### src/rtl/dlx_mem_arbiter.sv
// Unified-memory sequencer for the DLX: arbitrates fetch, data and debug ports
// onto one fixed-latency memory and returns per-port data and acknowledges.
module dlx_mem_arbiter #(
   parameter int unsigned AW       = 32,
   parameter int unsigned DW       = 32,
   parameter int unsigned MEM_LAT  = 2,
   parameter int unsigned MAX_WAIT = 4
) (
   input  logic          clk,
   input  logic          rst,
   input  logic          if_req,
   input  logic [AW-1:0] if_addr,
   output logic [DW-1:0] if_rdata,
   output logic          if_rvalid,
   input  logic          d_req,
   input  logic          d_we,
   input  logic [AW-1:0] d_addr,
   input  logic [DW-1:0] d_wdata,
   output logic [DW-1:0] d_rdata,
   output logic          d_rvalid,
   input  logic          dbg_req,
   input  logic          dbg_we,
   input  logic [AW-1:0] dbg_addr,
   input  logic [DW-1:0] dbg_wdata,
   output logic [DW-1:0] dbg_rdata,
   output logic          dbg_rvalid,
   output logic          mem_en,
   output logic          mem_we,
   output logic [AW-1:0] mem_addr,
   output logic [DW-1:0] mem_wdata,
   input  logic [DW-1:0] mem_rdata,
   output logic          pipe_stall,
   output logic          busy
);

   typedef enum logic [1:0] {S_IDLE, S_ACCESS, S_WAIT, S_RESP} state_e;
   typedef enum logic [1:0] {P_NONE, P_IF, P_D, P_DBG} port_e;

   localparam logic [3:0] LAT_LOAD = 4'(MEM_LAT - 1);
   localparam logic [3:0] WAIT_MAX = 4'(MAX_WAIT);

   state_e        state_q, state_d;
   port_e         win_q, win_d, grant;
   logic          we_q, we_d;
   logic [AW-1:0] addr_q, addr_d;
   logic [DW-1:0] wdata_q, wdata_d;
   logic [3:0]    lat_q, lat_d, wait_q, wait_d;

   logic          mem_en_q, mem_en_d, mem_we_q, mem_we_d;
   logic [AW-1:0] mem_addr_q, mem_addr_d;
   logic [DW-1:0] mem_wdata_q, mem_wdata_d;
   logic [DW-1:0] if_rdata_q, if_rdata_d, d_rdata_q, d_rdata_d, dbg_rdata_q, dbg_rdata_d;
   logic          if_rvalid_q, if_rvalid_d, d_rvalid_q, d_rvalid_d, dbg_rvalid_q, dbg_rvalid_d;
   logic          busy_q, busy_d;

   logic          arb_en, elig_if, elig_d, elig_dbg, forced, capture;

   // The port acknowledged in RESP is excluded so it cannot re-win on its held request.
   always_comb begin
      arb_en   = (state_q == S_IDLE) || (state_q == S_RESP);
      elig_if  = if_req  && !((state_q == S_RESP) && (win_q == P_IF));
      elig_d   = d_req   && !((state_q == S_RESP) && (win_q == P_D));
      elig_dbg = dbg_req && !((state_q == S_RESP) && (win_q == P_DBG));
      forced   = elig_if && (wait_q == WAIT_MAX);
      grant    = P_NONE;
      if (arb_en) begin
         if (forced)        grant = P_IF;
         else if (elig_dbg) grant = P_DBG;
         else if (elig_d)   grant = P_D;
         else if (elig_if)  grant = P_IF;
      end
   end

   always_ff @(posedge clk or negedge rst) begin
      if (!rst) begin
         state_q      <= S_IDLE;
         win_q        <= P_NONE;
         we_q         <= 1'b0;
         addr_q       <= '0;
         wdata_q      <= '0;
         lat_q        <= '0;
         wait_q       <= '0;
         mem_en_q     <= 1'b0;
         mem_we_q     <= 1'b0;
         mem_addr_q   <= '0;
         mem_wdata_q  <= '0;
         if_rdata_q   <= '0;
         d_rdata_q    <= '0;
         dbg_rdata_q  <= '0;
         if_rvalid_q  <= 1'b0;
         d_rvalid_q   <= 1'b0;
         dbg_rvalid_q <= 1'b0;
         busy_q       <= 1'b0;
      end else begin
         state_q      <= state_d;
         win_q        <= win_d;
         we_q         <= we_d;
         addr_q       <= addr_d;
         wdata_q      <= wdata_d;
         lat_q        <= lat_d;
         wait_q       <= wait_d;
         mem_en_q     <= mem_en_d;
         mem_we_q     <= mem_we_d;
         mem_addr_q   <= mem_addr_d;
         mem_wdata_q  <= mem_wdata_d;
         if_rdata_q   <= if_rdata_d;
         d_rdata_q    <= d_rdata_d;
         dbg_rdata_q  <= dbg_rdata_d;
         if_rvalid_q  <= if_rvalid_d;
         d_rvalid_q   <= d_rvalid_d;
         dbg_rvalid_q <= dbg_rvalid_d;
         busy_q       <= busy_d;
      end
   end

   always_comb begin
      state_d = state_q;
      win_d   = win_q;
      we_d    = we_q;
      addr_d  = addr_q;
      wdata_d = wdata_q;
      lat_d   = lat_q;
      wait_d  = wait_q;
      case (state_q)
         S_IDLE, S_RESP: begin
            state_d = S_IDLE;
            if (grant != P_NONE) begin
               state_d = S_ACCESS;
               win_d   = grant;
               case (grant)
                  P_IF: begin
                     we_d    = 1'b0;
                     addr_d  = if_addr;
                     wdata_d = '0;
                  end
                  P_D: begin
                     we_d    = d_we;
                     addr_d  = d_addr;
                     wdata_d = d_wdata;
                  end
                  default: begin
                     we_d    = dbg_we;
                     addr_d  = dbg_addr;
                     wdata_d = dbg_wdata;
                  end
               endcase
               if (grant == P_IF)                     wait_d = '0;
               else if (elig_if && wait_q < WAIT_MAX) wait_d = wait_q + 4'd1;
            end
         end
         S_ACCESS: begin
            lat_d   = LAT_LOAD;
            state_d = S_WAIT;
         end
         S_WAIT: begin
            if (lat_q == '0) state_d = S_RESP;
            else             lat_d   = lat_q - 4'd1;
         end
         default: state_d = S_IDLE;
      endcase
   end

   // Outputs are registered, so they are computed from the upcoming state.
   always_comb begin
      capture      = (state_q == S_WAIT) && (lat_q == '0) && !we_q;
      mem_en_d     = (state_d == S_ACCESS);
      mem_we_d     = mem_en_d && we_d;
      mem_addr_d   = mem_en_d ? addr_d  : '0;
      mem_wdata_d  = mem_en_d ? wdata_d : '0;
      busy_d       = (state_d != S_IDLE);
      if_rvalid_d  = (state_d == S_RESP) && (win_d == P_IF);
      d_rvalid_d   = (state_d == S_RESP) && (win_d == P_D);
      dbg_rvalid_d = (state_d == S_RESP) && (win_d == P_DBG);
      if_rdata_d   = (capture && win_q == P_IF)  ? mem_rdata : if_rdata_q;
      d_rdata_d    = (capture && win_q == P_D)   ? mem_rdata : d_rdata_q;
      dbg_rdata_d  = (capture && win_q == P_DBG) ? mem_rdata : dbg_rdata_q;
   end

   assign mem_en     = mem_en_q;
   assign mem_we     = mem_we_q;
   assign mem_addr   = mem_addr_q;
   assign mem_wdata  = mem_wdata_q;
   assign if_rdata   = if_rdata_q;
   assign d_rdata    = d_rdata_q;
   assign dbg_rdata  = dbg_rdata_q;
   assign if_rvalid  = if_rvalid_q;
   assign d_rvalid   = d_rvalid_q;
   assign dbg_rvalid = dbg_rvalid_q;
   assign busy       = busy_q;
   assign pipe_stall = (if_req & ~if_rvalid_q) | (d_req & ~d_rvalid_q) | dbg_req;

endmodule
### config.mk
export PLATFORM = ihp-sg13g2
export DESIGN_NAME = dlx_mem_arbiter
export DESIGN_NICKNAME = d
export VERILOG_FILES = /design/src/rtl/dlx_mem_arbiter.sv
export SDC_FILE = /design/constraint.sdc
export NUM_CORES = 1
export LEC_CHECK = 0
export BUFFER_PORTS_ARGS = -buffer_cell sg13g2_buf_2
export CAP_MARGIN = 10
export CORE_MARGIN = 25
export CORE_UTILIZATION = 43
export DETAILED_ROUTE_END_ITERATION = 10
export GPL_ROUTABILITY_DRIVEN = 1
export PLACE_DENSITY = 0.78
export REMOVE_ABC_BUFFERS = 1
export SLEW_MARGIN = 10
export SYNTH_ARGS = -nofsm -noshare
export SYNTH_HDL_FRONTEND = slang
export SYNTH_SLANG_ARGS = --single-unit
### constraint.sdc
create_clock -name clk -period 1.3 [get_ports clk]
set_input_delay 0.26 -clock clk [delete_from_list [all_inputs] [get_ports clk]]
set_output_delay 0.26 -clock clk [all_outputs]
set_load 0.01 [all_outputs]
==> results of run 1 <==
power by group:
part	internal (mW)	switching (mW)	total (mW)
logic	5.71	4.43	10.1
clock network	3.68	1.76	5.44
registers	11.0	0.812	11.8
total	20.4	7.00	27.4
worst register-to-register path: stages, from the launching register on:
cell	delay [ns]
dfrbpq_2	0.21
buf_1	0.07
nor2b_2	0.11
nor2b_2	0.06
buf_2	0.08
buf_1	0.07
a221oi_1	0.16
buf_2	0.14
buf_16	0.11
buf_16	0.08
buf_1	0.07
a21oi_1	0.03
a21o_1	0.11
cells in the final DEF (no fill, tap or decap), drive strengths merged, types with 6 or more instances in the layout:
cell type    n
nand2b      39
nand2      110
dfrbpq     179
a21oi       71
nand3        6
a21o        34
nor2b        7
nor2         7
inv         21
buf        584
mux2        98
o21ai       13
state kept, by name (all words and copies together), names as in the netlist, 2 cells and up:
| signal | cells |
|---|---|
| d_rdata | 32 |
| wait_q | 4 |
| if_rdata | 32 |
| lat_q | 4 |
| state_q | 2 |
| win_q | 2 |
| mem_addr | 32 |
| dbg_rdata | 32 |
| mem_wdata | 32 |
metal layers:
metal / part of all wire / vias to the layer above / track usage
Metal1: - / 3411 / -
Metal4: 0.019 / 2 / 0
Metal3: 0.51 / 136 / 0.182
Metal2: 0.47 / 3085 / 0.220
Metal5: 0.000024 / - / 0
layout make-up:
| type | count | area (µm²) | share of cell area |
|---|---|---|---|
| sequential | 179 | 8770 | 0.404 |
| timing repair buffer | 535 | 6370 | 0.294 |
| multi-input combinational | 405 | 4940 | 0.228 |
| clock buffer | 49 | 1500 | 0.0693 |
| clock inverter | 13 | 70.8 | 0.00326 |
| inverter | 8 | 45.4 | 0.00209 |
worst min-delay path by stage:
stage	startpoint	endpoint	slack, ns	cells past startpoint
3_3_place_gp	wait_q[3]$_DFFE_PN0P_	wait_q[3]$_DFFE_PN0P_	0.27	1
5_1_grt	dbg_wdata[30]	mem_wdata[30]$_DFF_PN0_	0.02	3
2_1_floorplan	wait_q[3]$_DFFE_PN0P_	wait_q[3]$_DFFE_PN0P_	0.25	1
4_1_cts	d_wdata[14]	mem_wdata[14]$_DFF_PN0_	0.05	3
6_report	dbg_wdata[30]	mem_wdata[30]$_DFF_PN0_	0.06	3
3_5_place_dp	wait_q[3]$_DFFE_PN0P_	wait_q[3]$_DFFE_PN0P_	0.27	1
logic make-up (layout without fill, tap and decap cells):
logic type / count (synthesis) / in the layout / share of synthesized area
mux: 98 / 98 / 0.126
buf+inv: 52 / 605 / 0.0568
simple gates: 184 / 184 / 0.107
compound gates: 123 / 123 / 0.0895
flops: 179 / 179 / 0.621
repair_timing:
item | in CTS | in global routing
gates resized for setup | 118 | 80
setup buffers | 31 | 17
pin swaps | 67 | 34
endpoints found under the setup margin | 166 | 170
per-stage QoR:
step / instances / hold WS, ns / setup TNS (ns)
after floorplan: 592 / 0.255 / -167.14
after global placement: 1086 / 0.271 / -9.19
after detailed placement: 1087 / 0.273 / -13.51
after CTS: 1178 / 0.0485 / -3.15
after global routing: 1189 / 0.0232 / -22.92
final: 1189 / 0.0569 / -9.97
==> impl_summary.md, run 1 <==
Setup path
The most critical setup path has its startpoint at state_q[1]$_DFF_PN0_. The delay of the slowest critical-path stage is 0.21 ns. Data on the critical path arrives at its endpoint at 1.65 ns. Together, buffers and inverters on the worst path number 7. The capturing element type of the critical path is a register. The endpoint identified for the worst register-to-register timing path is mem_addr[10]$_DFF_PN0_. The worst setup path is of the register to register kind. Across all register-to-register paths, the minimum setup slack is -0.10 ns. The critical path launch point type is a register.

The cell type group with the largest total delay on the critical path is buffers and inverters. The worst register-to-register path has a depth of 12. The startpoint identified for the worst register-to-register timing path is state_q[1]$_DFF_PN0_. The end point of the critical path is mem_addr[10]$_DFF_PN0_.

The highest-delay cell along the critical path is dfrbpq_2. The maximum fanout encountered on the critical timing path is 8. The endpoint required time on the critical path is 1.55 ns. Traced cell by cell, the critical path runs through buf_1, nor2b_2, nor2b_2, buf_2, buf_1, a221oi_1, buf_2, buf_16, buf_16, buf_1, a21oi_1, a21o_1. The critical path crosses 12 cells after its start point. Among the stages of the critical path, the cell type that occurs most often is buf_1.

Power
The post-route total power is 27.4 mW. VDD sags by at most 12.9 mV. In this run the power density over the cells is 1260 nW/µm². The cell leakage power is 888 nW.

Floorplan
For this configuration, the core starts out at a cell density of 0.441. The vertical die dimension is 231 µm. The number of tapcells is 0. The number of I/O pins is 366. The floorplan step defined a core boundary enclosing 32100 µm².

The number of rows created at floorplan is 47. From left edge to right edge, the die measures 231 µm. The overall die area is 53500 µm².

Clock network
CTS placed an instance of buf_8 at the clock tree root. The number of CTS-inserted buffers is 49. The number of buffers on the longest clock path is 3. TritonCTS built the clock tree. The number of sinks on the clock net is 179.

The clock transition at the register clock pins on the worst setup and hold paths after CTS is 0.03 ns. The level count of the clock H-tree is 5. The clock reaches the later pin of the worst-skew pair after 0.37 ns. Hold repair after CTS inserted 0 buffers.

Placement
At the end of routability-driven placement, the weighted congestion stood at 0.619. Once placement finished, the instance area stood at 18200 µm². The HPWL after detailed placement is 33200 µm.

Timing analysis after detailed placement gives a worst setup slack of -0.239 ns. During placement, the flow inserted port buffers numbering 365.

Routing
The average routed wire per standard cell is 35.5 µm. The routed layout has 6634 vias. The via density per instance is 5.58. The Metal2 wire length is 20100 µm.

The number of design-rule violations left by the first detailed-router iteration is 383. The count of nets left with antenna violations once routing finished came out at 0. The total Metal4 wirelength after detailed routing is 792 µm. The first-pass iteration count of the detailed router is 6. The final wirelength is 42200 µm. The Metal3 wire length is 21400 µm. The total DRC errors in the routed layout is 0.

Run status
The flow ran to the end, but the final reports show violations. The checks that failed: max-fanout violations, negative setup slack.

STA
The number of hold-slack violations in the final timing report is 0. Based on the critical path, the design can be clocked at up to 714 MHz. Setup repair after global routing could not meet its margin everywhere. The worst pin sits at a relative slew slack of 0.906. Between clock sinks in the finished design, the worst skew comes to 0.00936 ns.

The final critical delay including setup and external delays is 1.40 ns. The final cycle utilization of the critical path is 1.08. Setup violations remaining at the end of the flow were counted as 169.

At the pin with the least slew margin, the transition time is 0.237 ns. The worst path setup slack after routing is -0.101 ns. The total count of max-transition violations in the final report is 0. The max-fanout violation count is 1.

Layout
The count of antenna diodes in the layout is 0. The final non-filler cell area is 21700 µm². The share of the core filled with cells is 0.677.

The number of nets at the end of the flow is 1377. The proportion of layout cells with a drive suffix above 1 is 0.504. After filler insertion, the fill cell instance count of the layout stands at 1360. The relative area change from synthesis to final layout is 53.6%.

Flow run
The tool flagged a number of max-cap violations equal to 0.

Global routing
The overall global routing resource usage is 0.0998. The pin count of the biggest net entering global routing is 17. The global-route congestion overflow total is 0.

The number of global-route vias before repair is 7058. The first global-routing pass estimated 59100 µm of wire. The number of antenna violations at the first check in global routing is 0.

Yosys
For this run, the leading register cell type out of synthesis is dfrbpq_1. The count of distinct cell types in the synthesized netlist is 32. The synthesized netlist occupies a cell area of 14100 µm². The cell taking the most area after synthesis is dfrbpq_1.

Counting instances in the post-synthesis netlist gives the leading cell types as 179 x dfrbpq_1, 108 x nand2_1, 98 x mux2_1. In the synthesized netlist, the number of instances is 636. Counting flops and latches in the post-synthesis netlist gives 179. The most frequent cell after synthesis is dfrbpq_1.

The number of warning messages in the yosys log is 1. The share of Yosys cell area claimed by the top area cell type is 0.621. Of the synthesized area, sequential elements account for 0.621. The mean cell area of the mapped netlist is 22.2 µm².

Sorting the synthesized cells by area gives the leading types as dfrbpq_1 62%, mux2_1 13%, nand2_1 5.5%.

Hold path
The min-delay analysis places its worst path in the category input port to register.
Note: power is estimated with default switching activity, not from simulation.
==> run 2, diff against run 1 <==
- HOLD_SLACK_MARGIN: not set -> 0.12
- SETUP_SLACK_MARGIN: not set -> 0.02
==> impl_summary.md, run 2 (synthesized netlist as in run 1, its figures left out) <==
Power
The peak supply drop is 34.6 mV (+170%). The power density of the placed cells came to 1200 nW/µm² (-5.0%). The cell leakage power is 823 nW (-7.3%).

Routing
The via density per instance is 6.19 (+11%). The number of vias in the routed layout is 8125 (+22%). The first-pass iteration count of the detailed router is 5 (-1).

The number of design-rule violations left by the first detailed-router iteration is 684 (+79%). The total DRC errors in the routed layout is 0 (unchanged). The average routed wire per standard cell is 41.8 µm (+18%). The number of nets still failing antenna checks after routing is 0 (unchanged). The final wirelength is 54900 µm (+30%).

Floorplan
The number of rows created at floorplan was 47 (unchanged). The number of I/O pins was 366 (unchanged). The vertical die dimension was 231 µm (unchanged). The initial standard-cell utilization of the core is 0.441 (unchanged).

The core box area is 32100 µm² (unchanged). The number of tapcells is 0 (unchanged). The overall die area is 53500 µm² (unchanged).

The overall die width is 231 µm (unchanged).

Layout
The library cell used most frequently in the layout, excluding fill and tap cells, is buf_2. The proportion of layout cells with a drive suffix above 1 is 0.484 (-0.0194). The number of filler instances in the final layout is 1102 (-19%). The count of antenna diodes in the layout is 0 (unchanged). The number of nets at the end of the flow is 1501 (+9.0%).

The multi-input logic area came to 5070 µm² (+2.6%). In the layout the commonest cells are 388 x buf_2, 176 x dfrbpq_1, 130 x dlygate4sd3_1. The share of the core filled with cells is 0.745 (+0.0678).

The final non-filler cell total is 1313 (+10%). From synthesis to final layout, the design area changed by 69.0%. The sequential cell area is 8770 µm² (unchanged).

Run status
The final reports fail on max-fanout violations, negative setup slack. The flow ran to the end, but the final reports show violations.

Global routing
The number of global-route vias before repair is 8105 (+15%). The number of antenna violations at the first check in global routing is 0 (unchanged). The overall global routing resource usage is 0.121 (+0.0208). The global-route congestion overflow total is 0 (unchanged). The pin count of the biggest net entering global routing is 17 (unchanged).

The first-pass GRT wire length came to 71400 µm (+21%).

STA
Setup repair after global routing could not meet its margin everywhere. The number of hold-slack violations in the final timing report is 0 (unchanged). The achievable clock frequency is 672 MHz (-5.9%). The worst path setup slack after routing came to -0.188 ns (-0.0872 ns). The headroom to the max-slew limit came to 0.889 (-0.0169). The final worst hold slack is 0.142 ns (+0.0853 ns). The accumulated negative setup slack is -15.82 ns (-5.85 ns). The pin slew with the least headroom to its limit is 0.279 ns (+0.0423 ns). The max-fanout violation count is 1 (unchanged). The total count of max-transition violations in the final report is 0 (unchanged). The final cycle utilization of the critical path was 1.14 (+0.0671). The final critical delay including setup and external delays is 1.49 ns (+0.0872 ns). The setup clock skew after layout was 0.0123 ns (+0.00295 ns). The setup-violating endpoint count in the final report is 166 (-1.8%).

Setup path
The data arrival time at the worst-slack endpoint is 1.72 ns (+0.07 ns). The endpoint required time on the critical path came to 1.53 ns (-0.02 ns). The worst setup path is of the register to register kind. The maximum fanout encountered on the critical timing path is 8 (unchanged). The capturing element type of the critical path is a register. The critical path launch point type is a register.

Clock network
The TritonCTS clock tree is done. The clock transition at the register clock pins on the worst setup and hold paths after CTS came to 0.03 ns (about the same). The level count of the clock H-tree is 5 (unchanged). The number of buffers on the longest clock path came to 3 (unchanged). The clock latency of the later-clocked register in the worst-skew pair was 0.38 ns (about the same).

The number of sinks on the clock net is 179 (unchanged). The master cell of the clock root buffer is buf_8. The number of CTS-inserted buffers is 49 (unchanged).

Placement
The HPWL after detailed placement is 33200 µm (unchanged). The last weighted congestion value of the routability-driven placer is 0.619 (unchanged). The count of buffers inserted at the top-level ports came to 365 (unchanged). The post-placement cell count was 1087 (unchanged).

Hold path
The min-delay analysis places its worst path in the category input port to register.

Flow run
The number of maximum-capacitance violations was 0 (unchanged).
run 2: cell types whose count changed in the layout (fill, tap and decap cells not counted), sizes merged:
cell / previous run / this run
buf: 584 / 578
dlygate4sd3: 0 / 130
run 2: worst max-delay path: stages, from the launching register on:
cell and delay [ns]:
dfrbpq_2 0.20, buf_1 0.07, nor2b_2 0.11, nor2b_2 0.05, buf_2 0.08, buf_1 0.06
a221oi_1 0.26, buf_8 0.19, buf_8 0.10, nand2_1 0.08, a21oi_1 0.13
run 2: where the power goes:
part	internal, mW	switching (mW)	total, mW
logic	5.95	5.20	11.2
clock network	3.68	1.86	5.54
registers	11.0	0.933	11.9
total	20.6	7.99	28.6
run 2: area by class of cell:
class | instances | share of cell area
Sequential cell | 179 | 0.367
Timing Repair Buffer | 659 | 0.353
Multi-Input combinational cell | 405 | 0.212
Clock buffer | 49 | 0.0630
Clock inverter | 13 | 0.00296
Inverter | 8 | 0.00190
run 2: path summary, 6_finish.rpt:
| kind | from | endpoint | slack, ns | depth (start not counted) |
|---|---|---|---|---|
| max | state_q[1]$_DFF_PN0_ | mem_wdata[27]$_DFF_PN0_ | -0.19 | 10 |
| min | dbg_addr[12] | mem_addr[12]$_DFF_PN0_ | 0.14 | 4 |
| max reg2reg | state_q[1]$_DFF_PN0_ | mem_wdata[27]$_DFF_PN0_ | -0.19 | 10 |
| min reg2reg | wait_q[3]$_DFFE_PN0P_ | wait_q[3]$_DFFE_PN0P_ | 0.28 | 1 |
| max in group asynchronous | rst | if_rdata[30]$_DFFE_PN0P_ | 0.67 | 4 |
| min in group asynchronous | rst | mem_addr[25]$_DFF_PN0_ | 0.25 | 2 |
run 2: timing repair:
| item | 4_1_cts | 5_1_grt |
|---|---|---|
| hold buffers | 130 | 0 |
| setup endpoints to repair | 169 | 172 |
| hold endpoints to repair | 162 | 0 |
| setup buffers | 31 | 15 |
| pin swaps | 34 | 47 |
| gates cloned | 0 | 0 |
| resized for setup | 97 | 139 |
run 2: metal layers:
layer / track usage / routed length [µm] / part of all wire / vias to the layer above
Metal1: - / - / - / 3666
Metal2: 0.290 / 26300 / 0.48 / 3980
Metal3: 0.197 / 24800 / 0.45 / 475
Metal4: 0.00450 / 3700 / 0.067 / 4
Metal5: 0 / 51 / 0.00093 / -
run 2: stage by stage:
step                instance area (µm²)  setup slack [ns]  total power [mW]
CTS                               22900           -0.0881              26.9
detailed placement                18200            -0.239              19.7
global placement                  18200            -0.167              19.5
finish                            23900            -0.188              28.6
floorplan                         13400             -1.87              15.2
global route                      23900            -0.258              29.5
==> run 3, diff against run 2 <==
- CORE_UTILIZATION: 43 -> 45
- clock period: 1.3 -> 1.9 ns (I/O delays scaled with it)
==> impl_summary.md, run 3 (synthesized netlist as in run 1, its figures left out) <==
Run status
The run finished, with violations left. The final reports fail on max-fanout violations.

Setup path
The worst setup path is launched from a register. Walking the worst path, the cells encountered are nor2b_2, a21oi_2, a221oi_1, buf_2, buf_1, buf_1, nand2b_1, a21oi_1, a21o_1. The delay of the slowest critical-path stage is 0.25 ns (about the same).

The data arrival time at the worst-slack endpoint came to 1.95 ns (+0.23 ns). The maximum fanout encountered on the critical timing path is 8 (unchanged). The count of buffer and inverter cells on the critical path is 3 (-2). For this design, the slowest cell found on the critical path is dfrbpq_1. The endpoint required time on the critical path is 2.15 ns (+0.62 ns). The type of the worst setup path is register to register. The capturing element type of the critical path is a register. The cell seen most often among critical-path stages is buf_1. Grouping stages by cell kind, the critical path spends the most delay in compound AO/OA/AOI/OAI gates.

Layout
The count of antenna diodes in the layout is 0 (unchanged). The number of nets at the end of the flow is 1311 (-13%). The relative area change from synthesis to final layout is 35.1%.

The proportion of layout cells with a drive suffix above 1 was 0.394 (-0.0899). The commonest non-fill, non-tap cell in the layout is buf_2. The final non-filler cell area is 19100 µm² (-20%). The library cells used most frequently in the layout, excluding fill and tap cells, are 377 x buf_2, 179 x dfrbpq_1, 108 x nand2_1.

Floorplan
The number of rows created at floorplan was 46 (-2.1%). The core box area is 30700 µm² (-4.2%). The overall die width came to 227 µm (-1.8%). The number of tapcells is 0 (unchanged). The vertical die dimension came to 227 µm (-1.8%).

The number of I/O pins came to 366 (unchanged). The initial standard-cell utilization of the core is 0.460 (+0.0194). The overall die area is 51600 µm² (-3.5%).

STA
The headroom to the max-slew limit is 0.870 (-0.0187). The setup-violating endpoint count in the final report came to 0 (-100%). Setup repair after global routing left no endpoint under its margin.

The pin slew with the least headroom to its limit is 0.326 ns (+0.0468 ns). The final critical delay including setup and external delays is 1.70 ns (+0.212 ns). The total count of max-transition violations in the final report was 0 (unchanged). The setup clock skew after layout came to 0.0188 ns (+0.00646 ns).

The achievable clock frequency is 588 MHz (-12%). The worst path setup slack after routing was 0.200 ns (+0.388 ns). The number of hold-slack violations in the final timing report was 0 (unchanged). The max-fanout violation count came to 1 (unchanged). The final worst hold slack is 0.184 ns (+0.0415 ns). The accumulated negative setup slack is 0 ns (+15.82 ns). The final cycle utilization of the critical path came to 0.895 (-0.250).

Flow run
The number of maximum-capacitance violations is 0 (unchanged).

Routing
The Metal2 wire length is 17800 µm (-32%). The total DRC errors in the routed layout is 0 (unchanged). The Metal3 wire length is 20500 µm (-17%).

Signal routing reaches up to Metal4. The total Metal4 wirelength after detailed routing is 534 µm (-86%). The via density per instance came to 5.70 (-7.9%). The final wirelength is 38800 µm (-29%). The number of design-rule violations left by the first detailed-router iteration came to 289 (-58%). The number of nets still failing antenna checks after routing is 0 (unchanged). The first-pass iteration count of the detailed router is 5 (unchanged). The number of vias in the routed layout is 6400 (-21%). The average routed wire per standard cell was 34.6 µm (-17%).

Clock network
The hold buffer count at CTS is 0 (-100%). The number of sinks on the clock net is 179 (unchanged). The number of gates resized after cts is 0 (-100%). The total setup buffers inserted after CTS came to 0 (-100%). In this run the clock root is driven by a buf_8. The level count of the clock H-tree is 5 (unchanged). The clock latency of the later-clocked register in the worst-skew pair is 0.38 ns (about the same). The number of CTS-inserted buffers was 49 (unchanged). The number of buffers on the longest clock path came to 3 (unchanged).

The TritonCTS clock tree is done. The clock transition at the register clock pins on the worst setup and hold paths after CTS came to 0.03 ns (about the same).

Global routing
The overall global routing resource usage is 0.0971 (-0.0235). The pin count of the biggest net entering global routing came to 17 (unchanged). The number of global-route vias before repair is 6887 (-15%). The first-pass GRT wire length came to 55000 µm (-23%). The global-route congestion overflow total is 0 (unchanged).

The number of antenna violations at the first check in global routing was 0 (unchanged).

Placement
The count of buffers inserted at the top-level ports came to 365 (unchanged). The placement-stage cell area is 17500 µm² (-3.9%). The HPWL after detailed placement was 31600 µm (-4.8%).

The pre-CTS setup slack was 0.179 ns (+0.419 ns). The last weighted congestion value of the routability-driven placer is 0.638 (+3.2%).

Power
The power density of the placed cells is 866 nW/µm² (-28%). The peak supply drop is 8.74 mV (-75%). The cell leakage power is 889 nW (+8.0%).

Hold path
The worst min-delay path category is input port to register.
run 3: cell types whose count changed in the layout (fill, tap and decap cells not counted), moves of 11 or more:
| cell | before | now |
|---|---|---|
| buf_1 | 71 | 87 |
| buf_8 | 72 | 35 |
| buf_16 | 45 | 16 |
| buf_2 | 388 | 377 |
| a21oi_1 | 20 | 70 |
| a21oi_2 | 51 | 1 |
| nand2_1 | 47 | 108 |
| dlygate4sd3_1 | 130 | 0 |
| nand2_2 | 63 | 2 |
run 3: path summary, 6_finish.rpt:
path / startpoint / end / slack, ns / cells after the start
worst max-delay path: win_q[0]$_DFF_PN0_ / mem_addr[20]$_DFF_PN0_ / 0.20 / 9
worst min-delay path: d_wdata[29] / mem_wdata[29]$_DFF_PN0_ / 0.18 / 3
worst max register to register: win_q[0]$_DFF_PN0_ / mem_addr[20]$_DFF_PN0_ / 0.20 / 9
worst min register to register: wait_q[3]$_DFFE_PN0P_ / wait_q[3]$_DFFE_PN0P_ / 0.27 / 1
max in group asynchronous: rst / mem_wdata[8]$_DFF_PN0_ / 1.00 / 4
min in group asynchronous: rst / d_rdata[31]$_DFFE_PN0P_ / 0.43 / 2
run 3: layer usage:
metal	track usage	vias up
Metal5	0	-
Metal4	0	0
Metal3	0.182	119
Metal2	0.208	3014
Metal1	-	3267
run 3: stage by stage:
step / total power [mW] / std cells / util
6_report: 16.5 / 1123 / 0.622
5_1_grt: 17.3 / 1123 / 0.622
4_1_cts: 16.6 / 1123 / 0.622
3_5_place_dp: 12.8 / 1061 / 0.570
3_3_place_gp: 12.7 / 1061 / 0.570
2_1_floorplan: 10.5 / 592 / -
run 3: area by class of cell:
class	instances	area, µm²
Multi-Input combinational cell	405	4560
Inverter	8	45.4
Sequential cell	179	8770
Clock buffer	49	1500
Fill cell	1480	11600
Timing Repair Buffer	469	4140
Clock inverter	13	70.8
run 3: report_power, final:
part,internal (mW),total (mW),switching [mW]
Clock,2.52,3.73,1.21
Sequential,7.50,8.05,0.549
Combinational,2.32,4.76,2.44
Total,12.3,16.5,4.20
run 3: worst register-to-register path, stage by stage, from the launching register on:
cell and delay [ns]:
dfrbpq_1 0.25, nor2b_2 0.20, a21oi_2 0.12, a221oi_1 0.22, buf_2 0.18, buf_1 0.14, buf_1 0.17, nand2b_1 0.11
a21oi_1 0.06, a21o_1 0.12
